<file path="src/rtl/bloco_controle.sv">
// Control FSM for blocoOperativo: sequences LX/LH/LS, M0/M1/M2 and H so the datapath evaluates one of four expressions.
// Optional macro CTRL_ACCUM_EN: op11 becomes the single-step accumulate S = S + A.
module bloco_controle #(
    parameter int unsigned DONE_HOLD = 1
) (
    input  logic       clk,
    input  logic       rst,
    input  logic       start,
    input  logic [1:0] op,
    output logic       busy,
    output logic       done,
    output logic       LX,
    output logic       LH,
    output logic       LS,
    output logic [1:0] M0,
    output logic [1:0] M1,
    output logic [1:0] M2,
    output logic       H
);

    localparam int unsigned HW = (DONE_HOLD > 1) ? $clog2(DONE_HOLD) : 1;

    typedef enum logic [1:0] {
        ST_IDLE,
        ST_RUN,
        ST_DONE
    } state_t;

    state_t          state_q, state_d;
    logic [1:0]      step_q, step_d;
    logic [1:0]      op_q, op_d;
    logic [HW-1:0]   hold_q, hold_d;
    logic [1:0]      last_step;
    logic [9:0]      word;

    always_comb begin
        last_step = 2'd3;
        unique case (op_q)
            2'b00, 2'b01: last_step = 2'd3;
            2'b10:        last_step = 2'd2;
`ifdef CTRL_ACCUM_EN
            2'b11:        last_step = 2'd0;
`else
            2'b11:        last_step = 2'd1;
`endif
            default:      last_step = 2'd3;
        endcase
    end

    always_comb begin
        state_d = state_q;
        step_d  = step_q;
        op_d    = op_q;
        hold_d  = hold_q;
        unique case (state_q)
            ST_IDLE: begin
                if (start) begin
                    op_d    = op;
                    step_d  = '0;
                    state_d = ST_RUN;
                end
            end
            ST_RUN: begin
                if (step_q == last_step) begin
                    step_d  = '0;
                    hold_d  = '0;
                    state_d = ST_DONE;
                end else begin
                    step_d = step_q + 2'd1;
                end
            end
            ST_DONE: begin
                if (hold_q == HW'(DONE_HOLD - 1)) begin
                    state_d = ST_IDLE;
                end else begin
                    hold_d = hold_q + 1'b1;
                end
            end
            default: state_d = ST_IDLE;
        endcase
    end

    always_ff @(posedge clk) begin
        if (rst) begin
            state_q <= ST_IDLE;
            step_q  <= '0;
            op_q    <= '0;
            hold_q  <= '0;
        end else begin
            state_q <= state_d;
            step_q  <= step_d;
            op_q    <= op_d;
            hold_q  <= hold_d;
        end
    end

    // Control word layout: M0 M1 M2 H LX LH LS; all-zero is the idle word.
    always_comb begin
        word = '0;
        if (state_q == ST_RUN) begin
            unique case ({op_q, step_q})
                4'b00_00, 4'b01_00: word = 10'b01_00_01_1_0_1_0;
                4'b00_01, 4'b01_01: word = 10'b01_00_11_0_0_1_0;
                4'b00_10, 4'b01_10: word = 10'b10_00_11_0_0_1_0;
                4'b00_11:           word = 10'b11_00_11_0_0_0_1;
                4'b01_11:           word = 10'b11_00_11_1_0_0_1;
                4'b10_00:           word = 10'b00_00_00_0_1_0_0;
                4'b10_01:           word = 10'b01_01_01_1_0_1_0;
                4'b10_10:           word = 10'b10_00_11_0_0_0_1;
`ifdef CTRL_ACCUM_EN
                4'b11_00:           word = 10'b01_00_10_0_0_0_1;
`else
                4'b11_00:           word = 10'b00_00_00_0_1_0_0;
                4'b11_01:           word = 10'b11_01_01_1_0_0_1;
`endif
                default:            word = '0;
            endcase
        end
    end

    assign {M0, M1, M2, H, LX, LH, LS} = word;
    assign busy = (state_q != ST_IDLE);
    assign done = (state_q == ST_DONE);

endmodule

</file>
<file path="config.mk">
export PLATFORM = asap7
export DESIGN_NAME = bloco_controle
export DESIGN_NICKNAME = d
export VERILOG_FILES = /design/src/rtl/bloco_controle.sv
export SDC_FILE = /design/constraint.sdc
export NUM_CORES = 1
export LEC_CHECK = 0
export BUFFER_PORTS_ARGS = -buffer_cell BUFx2_ASAP7_75t_R
export CORE_MARGIN = 1.2
export CORE_UTILIZATION = 38
export CORNER = TC
export CTS_CLUSTER_DIAMETER = 30
export DETAILED_ROUTE_END_ITERATION = 8
export PLACE_DENSITY = 0.68
export SYNTH_ARGS = -nofsm -noshare
export SYNTH_HDL_FRONTEND = slang
export SYNTH_SLANG_ARGS = --single-unit
</file>
<file path="constraint.sdc">
# times in ps, capacitances in fF
create_clock -name clk -period 545 [get_ports clk]
set_input_delay 0 -clock clk [delete_from_list [all_inputs] [get_ports clk]]
set_output_delay 0 -clock clk [all_outputs]
set_load 5 [all_outputs]
</file>
* After elaboration in Yosys (flattened, before gate mapping) *
Memories as Yosys holds them, arrays and structs flattened.
Cells that the tools add are included.

cells by class
  add/subtract/negate cells = 2
  equality and inequality tests = 9
  multiplexer cells = 12
  reductions and logical operators = 10

operators with widths
  cell                                           count
  case mux 2 bit (3 select lines)                2
  two-way mux 10 bit                             1
  two-way mux 2 bit                              5
  == test 2 bit, second input constant           3
  != test 2 bit, second input constant           3
  AND reduction 2 bit                            3
  nonzero test 2 bit                             3
  == test 2 x 1 -> 1 bit, second input constant  2
  zero test 2 bit                                2
  case mux 2 bit (2 select lines)                1
  AND reduction 3 bit                            1
  adder 2 x 1 -> 2 bit, second input constant    1
  == test 2 bit                                  1
  two-way mux 1 bit                              2
  case mux 1 bit (2 select lines)                1
  OR reduction 2 bit                             1
  adder 1 bit, second input constant             1

storage, ports and cells
  bits of input ports = 5
  memories = 1
  output and inout bits = 12
  register bits after elaboration = 7
  word-level logic and storage cells = 38
  bits in read-only memories = 144

memories
  memory           words  bits a word  read ports  clocked after Yosys merged registers in  write ports  RTL line  text
  (no name shown)  16     9            1           0                                        0            101       unique case ({op_q, step_q})

* Depth between registers and ports, before layout *
Gate-level depths: netlist of run 1.

  depth after elaboration = 6
  gate-level depth with buffers = 4
  mapped depth without buffers = 4

* Worst setup path before layout of run 1 *
No wires, ideal clock.

  path type = flip-flop to flip-flop
  from = reg op_q[1]
  to = reg step_q[1]
  library setup time = 20.4 ps
  buffers on the path = 0
  path slack = 346.1 ps
  required time = 524.6 ps
  stages on the path, launching flop included = 5
  data arrival time = 178.5 ps
  clock period less this slack = 198.9 ps
  cells stage by stage = DFFHQNx1 > INVx1 > OR3x1 > AND4x2 > AO32x1

between the ends
  word-level cells in the longest chain between the ends = 6
  elaborated cells on any way between the ends = 9
  those cells by class = 4 x eq/ne; 3 x mux; 2 x reduce/logical

RTL lines
  item                                                              RTL line  text
  start: declaration                                                31        logic [1:0] op_q, op_d;
  start signal: assignment                                          92        op_q <= op_d;
  == test 2 x 1 -> 1 bit / zero test 2 bit (equally long branches)  38        unique case (op_q)
  OR reduction 2 bit                                                38
  case mux 2 bit (3 select lines) (*)                               38
  == test 2 bit (*)                                                 64        if (step_q == last_step) begin
  two-way mux 2 bit (*)                                             64
  case mux 2 bit (2 select lines) (*)                               55        unique case (state_q)
  end signal: assignment                                            91        step_q <= step_d;
  end: declaration                                                  30        logic [1:0] step_q, step_d;

Mark *: on every way between the ends. The rest lies on a longest branch, timed or not.
A chain may end at the register's enable or synchronous reset.

* Final worst setup path of run 1 *
  from = reg step_q[1]
  to = out LS

between the ends
  word-level cells in the longest chain between the ends = 2

RTL lines
  item                 RTL line  text
  memory (16 x 9 bit)  -
  two-way mux 10 bit   100       if (state_q == ST_RUN) begin
  end: declaration     14        output logic LS,

Every way passes these cells.

==> results of run 1 <==
==> layout by cell type, fill, tap and decap left out <==
| cell | synthesis | final |
|---|---|---|
| DFFHQNx1 | 6 | 6 |
| MAJx3 | 1 | 1 |
| BUFx2 | 1 | 20 |
| OR2x2 | 1 | 1 |
| OR3x1 | 7 | 7 |
| AND2x2 | 3 | 3 |
| AND4x2 | 3 | 3 |
| NOR2x1 | 3 | 3 |
| AO32x1 | 1 | 1 |
| INVx3 | 1 | 1 |
| AOI21x1 | 1 | 1 |
| TIELOx1 | 1 | 1 |
| AO21x1 | 5 | 5 |
| NAND2x1 | 6 | 6 |
| NOR3x1 | 1 | 1 |
| AND3x1 | 3 | 3 |
| OA21x2 | 4 | 4 |
| OR4x1 | 1 | 1 |
| INVx1 | 8 | 8 |
| OA211x2 | 4 | 4 |
==> power by group through the flow <==
stage | registers [mW] | clock network, mW | logic, mW
floorplan | 0.0157 | 0 | 0.0120
global placement | 0.0165 | 0 | 0.0132
detailed placement | 0.0165 | 0 | 0.0132
CTS | 0.0162 | 0.0102 | 0.0134
global route | 0.0163 | 0.0110 | 0.0141
finish | 0.0162 | 0.0102 | 0.0134
==> through the flow <==
stage          hold slack (ps)  worst slack [ps]  utilization (%)  power, mW  instances
2_1_floorplan           -3.132             346.1                -    0.02768         63
3_3_place_gp             18.61             317.8            49.83    0.02965        105
3_5_place_dp             17.96             319.0            49.83    0.02971        105
4_1_cts                  9.756             277.8            51.97    0.03987        110
5_1_grt                  9.586             266.7            51.97    0.04143        110
6_report                 9.351             278.0            51.97    0.03978        110
==> worst min-delay path, delay by kind of cell <==
family / cells / cell delay, ps
simple gates: 1 / 9
buf+inv: 3 / 48
==> per-layer routing <==
| metal | GRT usage (%) | vias to the layer above | routed length, microns |
|---|---|---|---|
| M5 | 3.593 | 0 | 11 |
| M4 | 2.134 | 15 | 15 |
| M3 | 7.377 | 31 | 61 |
| M7 | 0 | - | 0 |
| M6 | 0 | 0 | 0 |
| M2 | 7.210 | 304 | 44 |
| M1 | - | 250 | - |
==> layout make-up <==
type	instances	share of cell area, %
repair buffers	17	13.98
inverters	9	4.770
multi-input cells	44	48.68
clock buffers	3	2.467
tie cells	1	0.4934
well taps	30	9.868
flip-flops and latches	6	19.74
==> kinds of logic after synthesis <==
kind of cell	after synthesis	share of synthesized area, %
compound gates	15	22.32
flops	6	25.26
simple gates	28	37.89
other cells	1	0.6316
fa+ha+maj	1	2.105
buf+inv	12	11.79
==> sequential cells by signal, indices dropped and copies added, names as in the netlist <==
register  flops
op_q          2
state_q       2
step_q        2
==> worst max-delay path by stage <==
stage	cells past startpoint	slack, ps	end	startpoint
after CTS	5	278	LS	step_q[1]
after floorplan	4	346	step_q[1]	op_q[1]
after global routing	5	267	LS	step_q[1]
after global placement	5	318	LS	step_q[1]
after detailed placement	5	319	LS	step_q[1]
final	5	278	LS	step_q[1]
==> what timing repair did <==
action,in CTS,in global routing
hold endpoints to repair,1,0
endpoints found under the setup margin,0,0
hold buffers,2,0
==> run summary, run 1 <==
RSZ-0062 raised after global routing: no
Syn_nets: 68
Reg2reg end: step_q[1]
Combinational cell fraction of total power: 33.6%
HP Class: primary input to flop
GRT overflow: 0
Warnings, synthesis: 1
Top Family by Delay on Critical Path: flip-flops
Inserted Clock Buffers: 3
Clk pin slew, worst setup/hold paths: 13 ps
Largest net degree at the start of global routing: 13
Core Rows: 15
Total power per unit cell area: 4488 nW/um^2
Worst-Skew Late Latency: 36 ps
Worst-path cell chain: INVx3 -> OR4x1 -> AND3x1 -> NOR2x1 -> BUFx2
Worst Hold Path EP: state_q[1]
DRT Pass-1 Iters: 2
CTS tree: built
Syn_area_per_cell: 0.1099 sq um
Maxcap violations: 0
Global-route wire length before repair: 217 microns
Sequential fraction of the synthesis area: 25.26%
FFs w/ async S/R, synth: 0%
Vias in the first global route: 576
Fmax achieved: 3.745 GHz
Setup bufs post-CTS: 0
Yosys cell types: 22
Core ar.: 17.06 sq um
Reg area: 1.750 sq um
Placed cell areas: 8.500 sq um
DR WL/cell: 1.200 microns
Buffers added on ports: 15
Mapped Cells: 63
Critical path type: flop to output port
DP HPWL: 103.7 microns
Most common cell in the netlist: INVx1
Period utilisation layout: 49.00%
Worst reg2reg path depth: 4
Multi-input gate area: 4.316 sq um
Via count: 600
Design area: 8.865 sq um
Worst r2r src: step_q[1]
Slowest stage delay, CP: 94 ps
Root Buffer: BUFx2
Die W: 6.669 microns
Nature of the critical path startpoint: flop
Critical Path Sink Type: output port
Layout Nets: 87
Worst-Margin Slew: 104.8 ps
Netlist Area Pre-Place: 6.926 sq um
Resized cells post-CTS: 0
GP Congestion: 0.4476
Via density: 5.455
Cell leakage power: 7.514 nW
Int Pwr: 0.02592 mW
Wirelength, routed: 132 microns
Initial DRC count: 43
Die area: 44.48 sq um
Worst path bufs/invs: 2
WP data arrival: 267 ps
Synth Flop Type: DFFHQNx1
Top cell type's share of synthesized area: 25.26%
GRT Total Usage: 4.072%
R2R setup slack: 321 ps
Setup TNS Final: 0 ps
Period minus WS final: 267.0 ps
Final hold violations: 0
Yosys reg bits: 6
Flop pwr share: 40.7%
Ant diodes: 0
Switch share: 34.83%
# IOs: 17
CP max FO: 12
Share of layout cells above drive strength 1: 46.25%
Initial Util: 40.60%
Final ANT Viol Nets: 0
Max Clock Skew: 1.667 ps
Depth of the CTS H-tree: 1
Residual DRC: 0
CP max-delay cell: DFFHQNx1
Final-layout fill cell count: 112
Synth area leader: DFFHQNx1
Clk sinks: 6
Clock share of power: 25.7%
Area grow syn2layout: 27.99%
CP required: 545 ps
Hold path depth: 4
Max Slew Vio Count: 0
Die H: 6.669 microns
Commonest cells in the netlist: 8 x INVx1, 7 x OR3x1, 6 x DFFHQNx1, 6 x NAND2x1, 5 x AO21x1
P_sw: 0.01386 mW
Status: finished clean
Synth area leaders: DFFHQNx1 25%, OR3x1 8.8%, NAND2x1 7.6%, OA211x2 6.7%, AO21x1 6.3%
Hold_sp: rst
CTS Buffer Depth: 2
Relative slew slack: 67.26%
# setup viols final: 0
Max VDD drop: 1.009 mV
No activity file was read; power rests on OpenSTA's default activity.
==> run 2, diff against run 1 <==
--- a/config.mk
+++ b/config.mk
@@ -11,7 +11,7 @@
 export CORNER = TC
 export CTS_CLUSTER_DIAMETER = 30
 export DETAILED_ROUTE_END_ITERATION = 8
-export PLACE_DENSITY = 0.68
+export PLACE_DENSITY = 0.7
 export SYNTH_ARGS = -nofsm -noshare
 export SYNTH_HDL_FRONTEND = slang
 export SYNTH_SLANG_ARGS = --single-unit
==> constraint.sdc (replaced) <==
# times in ps, capacitances in fF
create_clock -name clk -period 240 [get_ports clk]
set_input_delay 0 -clock clk [delete_from_list [all_inputs] [get_ports clk]]
set_output_delay 0 -clock clk [all_outputs]
set_load 5 [all_outputs]
==> run 2 against run 1 <==
Net effect:
- flip-flop and latch count unchanged
- register-to-register slack worse by 280 ps
- utilization increased by 4.3 points
- combinational power grew to 2.7 times the previous value
- largest cell class unchanged
==> run summary, run 2 (synthesis gave the netlist of run 1 again) <==
GRT Total Usage: 4.007%
Final hold slack: 11.08 ps
DP Worst Slack: 28.75 ps
CP max FO: 7
Via count: 648
Vias in the first global route: 579
Switch share: 33.39%
Leading cell type in the layout, fill and taps excluded: BUFx2
Largest regs: op_q x2, state_q x2, step_q x2
Die H: 6.669 microns
Max Slew Vio Count: 0
Maxcap violations: 0
Combinational cell fraction of total power: 39.0%
Status: finished clean
Final hold violations: 0
Final ANT Viol Nets: 0
M3 WL post-DR: 64 microns
Wirelength, routed: 140 microns
Setup TNS Final: 0 ps
Core Rows: 15
DRT Pass-1 Iters: 1
Depth of the CTS H-tree: 1
Worst setup margin: 8.377 ps
Residual DRC: 0
Layout Nets: 94
Die area: 44.48 sq um
Max VDD drop: 1.921 mV
Critical path type: flop to output port
Initial DRC count: 0
Die W: 6.669 microns
Worst-Margin Slew: 52.44 ps
Commonest non-fill, non-tap cells in the layout: 18 x BUFx2, 8 x INVx1, 8 x BUFx3
R2R setup slack: 41 ps
GP Congestion: 0.4509
Int Pwr: 0.06293 mW
Via density: 5.538
CTS tree: built
Fmax achieved: 4.317 GHz
CTS Buffer Depth: 2
RSZ-0062 raised after global routing: no
Area grow syn2layout: 38.52%
Wire length on M2: 48 microns
DR WL/cell: 1.197 microns
Ant diodes: 0
Flop pwr share: 37.6%
# IOs: 17
Global-route wire length before repair: 221 microns
WP data arrival: 232 ps
Slowest stage delay, CP: 75 ps
Max Clock Skew: 1.448 ps
Buffers added on ports: 15
CP required: 240 ps
Clk pin slew, worst setup/hold paths: 12 ps
Worst-Skew Late Latency: 35 ps
HP Class: primary input to flop
Placed cell areas: 8.763 sq um
Cell leakage power: 8.951 nW
Design area: 9.594 sq um
P_sw: 0.03155 mW
Largest net degree at the start of global routing: 12
Critical Path Sink Type: output port
DP HPWL: 111.6 microns
Inserted Clock Buffers: 3
Clock share of power: 23.5%
Root Buffer: BUFx2
Relative slew slack: 83.61%
Core ar.: 17.06 sq um
# setup viols final: 0
Total power per unit cell area: 9850 nW/um^2
Clk sinks: 6
GRT overflow: 0
Initial Util: 40.60%
Overall Power: 0.09449 mW
Share of layout cells above drive strength 1: 52.87%
Worst-path cell chain: NAND2x1 -> OR3x1 -> AND3x2 -> NOR2x1 -> BUFx3
Nature of the critical path startpoint: flop
CP max-delay cell: DFFHQNx2
Period utilisation layout: 96.51%
Period minus WS final: 231.6 ps
M4 wire len: 15 microns
run 2: cell types whose count changed in the layout (fill, tap and decap cells not counted), sizes merged:
cell  delta
BUF      +7
run 2: repair_timing:
item	in CTS	in global routing
gates resized for setup	1	4
setup buffers	2	2
hold endpoints to repair	1	0
hold buffers	2	0
cloned	0	0
endpoints found under the setup margin	3	2
run 2: worst max-delay path, delay by kind of cell, from the launching register on:
kind	cells	cell delay, ps
buf+inv	1	26
flops	1	75
simple gates	4	94
run 2: per-stage QoR:
step           cells  utilization [%]
2_1_floorplan     63                -
3_3_place_gp     108            51.37
3_5_place_dp     108            51.37
4_1_cts          115            54.62
5_1_grt          117            56.24
6_report         117            56.24
run 2: area by class of cell:
class	instances	area (sq um)
fillers	113	7.465
multi-input cells	44	4.330
repair buffers	24	1.939
flip-flops and latches	6	1.764
well taps	30	0.8748
inverters	9	0.4228
clock buffers	3	0.2187
tie cells	1	0.04374
run 2: worst paths after layout:
| kind | from | endpoint | cells past startpoint |
|---|---|---|---|
| worst min-delay path | rst | state_q[1] | 4 |
| worst max-delay path | step_q[0] | LS | 5 |
| worst min register to register | step_q[1] | step_q[1] | 2 |
| worst max register to register | step_q[0] | step_q[1] | 4 |
run 2: routing by layer:
metal	share of wire, %	GRT usage, %	vias up
M7	0	0	-
M6	0	0	0
M5	7.9	2.994	0
M1	-	-	264
M3	46	7.824	40
M2	34	6.971	327
M4	11	2.037	17
run 2: power by group through the flow:
stage,logic (mW),registers [mW],clock network [mW]
finish,0.0368,0.0355,0.0222
global route,0.0383,0.0356,0.0243
CTS,0.0347,0.0355,0.0225
detailed placement,0.0324,0.0364,0
global placement,0.0324,0.0364,0
floorplan,0.0272,0.0356,0
==> run 3, diff against run 2 <==
--- a/config.mk
+++ b/config.mk
@@ -5,12 +5,14 @@
 export SDC_FILE = /design/constraint.sdc
 export NUM_CORES = 1
 export LEC_CHECK = 0
+export ABC_CLOCK_PERIOD_IN_PS = 240
 export BUFFER_PORTS_ARGS = -buffer_cell BUFx2_ASAP7_75t_R
 export CORE_MARGIN = 1.2
 export CORE_UTILIZATION = 38
 export CORNER = TC
 export CTS_CLUSTER_DIAMETER = 30
 export DETAILED_ROUTE_END_ITERATION = 8
+export GPL_TIMING_DRIVEN = 0
 export PLACE_DENSITY = 0.7
 export SYNTH_ARGS = -nofsm -noshare
 export SYNTH_HDL_FRONTEND = slang
==> constraint.sdc (replaced) <==
# times in ps, capacitances in fF
create_clock -name clk -period 240 [get_ports clk]
set_input_delay 0 -clock clk [delete_from_list [all_inputs] [get_ports clk]]
set_output_delay 0 -clock clk [all_outputs]
set_load 0.5 [all_outputs]
==> run 3 against run 2 <==
Net effect:
- critical path depth stayed put
- sequential share of layout area grew 0.58 points
- final cell count fell by 3.4%
- worst setup slack improved by 6.5 ps
- sequential power about the same
- combinational power down 23%
- die area unchanged
- flip-flop and latch count stayed put
==> run summary, run 3 (synthesis gave the netlist of run 1 again) <==
Status: finished clean
Worst r2r src: op_q[1]
Core Rows: 15
GP Congestion: 0.4517
DP Worst Slack: 26.12 ps
Setup bufs post-CTS: 0
Critical path type: flop to output port
CP required: 240 ps
Hold path depth: 4
Worst reg2reg path depth: 4
WP data arrival: 225 ps
Nature of the critical path startpoint: flop
Initial Util: 40.60%
Final hold violations: 0
Leading cell type in the layout, fill and taps excluded: BUFx2
Period utilisation layout: 93.79%
Via count: 616
Die W: 6.669 microns
Global-route wire length before repair: 218 microns
# IOs: 17
Worst Hold Path EP: state_q[1]
Layout Nets: 90
DP HPWL: 104.7 microns
Hold_sp: rst
Overall Power: 0.08690 mW
Area grow syn2layout: 34.31%
Initial DRC count: 26
Relative slew slack: 83.94%
Worst-Margin Slew: 51.40 ps
Critical Path Sink Type: output port
Clk sinks: 6
Largest regs: op_q x2, state_q x2, step_q x2
Maxcap violations: 0
Worst-Skew Late Latency: 36 ps
GRT Total Usage: 3.974%
Root Buffer: BUFx2
R2R setup slack: 41 ps
Commonest non-fill, non-tap cells in the layout: 21 x BUFx2, 7 x OR3x1, 6 x INVx1, 6 x NAND2x1
CTS tree: built
RSZ-0062 raised after global routing: no
CTS Buffer Depth: 2
Fmax achieved: 4.443 GHz
Core ar.: 17.06 sq um
Worst setup margin: 14.90 ps
GRT busiest layer: M3
Setup TNS Final: 0 ps
Die H: 6.669 microns
Largest net degree at the start of global routing: 11
Clk pin slew, worst setup/hold paths: 13 ps
Cell leakage power: 8.521 nW
Buffers added on ports: 15
Depth of the CTS H-tree: 1
Wirelength, routed: 133 microns
Reg2reg end: step_q[1]
Residual DRC: 0
GRT overflow: 0
Ant diodes: 0
Total power per unit cell area: 9342 nW/um^2
Inserted Clock Buffers: 3
Final-layout fill cell count: 116
Die area: 44.48 sq um
DR WL/cell: 1.177 microns
Max Clock Skew: 1.444 ps
Max Slew Vio Count: 0
# setup viols final: 0
Share of layout cells above drive strength 1: 51.81%
M3 GRT Util: 7.303%
Max VDD drop: 1.808 mV
Vias in the first global route: 594
DRT Pass-1 Iters: 2
Period minus WS final: 225.1 ps
M2 Track Usage GR: 7.063%
Via density: 5.451
M4 Usage GRT: 2.037%
Final ANT Viol Nets: 0
HP Class: primary input to flop
CP max FO: 8
-- run 3: changes by cell type in the layout (fill, tap and decap cells not counted), sizes merged --
cell,delta
BUF,-4
-- run 3: routing by layer --
metal	part of all wire (%)	wire, microns	vias to the layer above
M1	-	-	256
M2	36	48	317
M3	47	62	29
M4	7.5	10	14
M5	8.3	11	0
M6	0	0	0
M7	0	0	-
-- run 3: how the worst max path moves through the flow --
stage | startpoint | to | depth (start not counted) | slack [ps]
final | op_q[1] | LS | 5 | 15
after global routing | op_q[0] | LS | 5 | 5
after CTS | op_q[1] | LS | 5 | 3
after detailed placement | op_q[1] | step_q[1] | 4 | 26
after global placement | op_q[1] | step_q[1] | 4 | 26
after floorplan | op_q[1] | step_q[1] | 4 | 41
-- run 3: worst max-delay path: stages, from the launching register on --
cell and delay (ps):
DFFHQNx2 76, INVx2 23, OR3x1 22, AND3x1 34
NOR2x1 12, BUFx2 21
-- run 3: power by group --
group | total [mW] | leakage, nW | switching (mW) | internal (mW)
Sequential | 0.0354 | 1.40 | 0.00293 | 0.0325
Combinational | 0.0282 | 6.92 | 0.0127 | 0.0155
Clock | 0.0232 | 0.205 | 0.0106 | 0.0127
-- run 3: repair_timing --
| action | CTS | global route |
|---|---|---|
| hold buffers | 2 | 0 |
| hold endpoints to repair | 1 | 0 |
| gates resized for setup | 0 | 3 |
| setup endpoints to repair | 0 | 2 |
-- run 3: through the flow --
stage,instances,hold slack (ps),cell area [sq um],util [%]
after global placement,108,18.05,8.894,52.14
after detailed placement,108,18.17,8.894,52.14
final,113,9.664,9.302,54.53
after global routing,113,11.18,9.302,54.53
after CTS,113,8.799,9.258,54.27
after floorplan,63,-3.132,6.926,-
-- run 3: final cells by class --
cell class,count,area (sq um),area share (%)
timing repair buffer,17,1.239,13.32
inverter,9,0.4520,4.859
buffer,3,0.3937,4.232
multi-input combinational,44,4.316,46.39
clock buffer,3,0.2187,2.351
tap,30,0.8748,9.404
tie,1,0.04374,0.4702
sequential,6,1.764,18.97
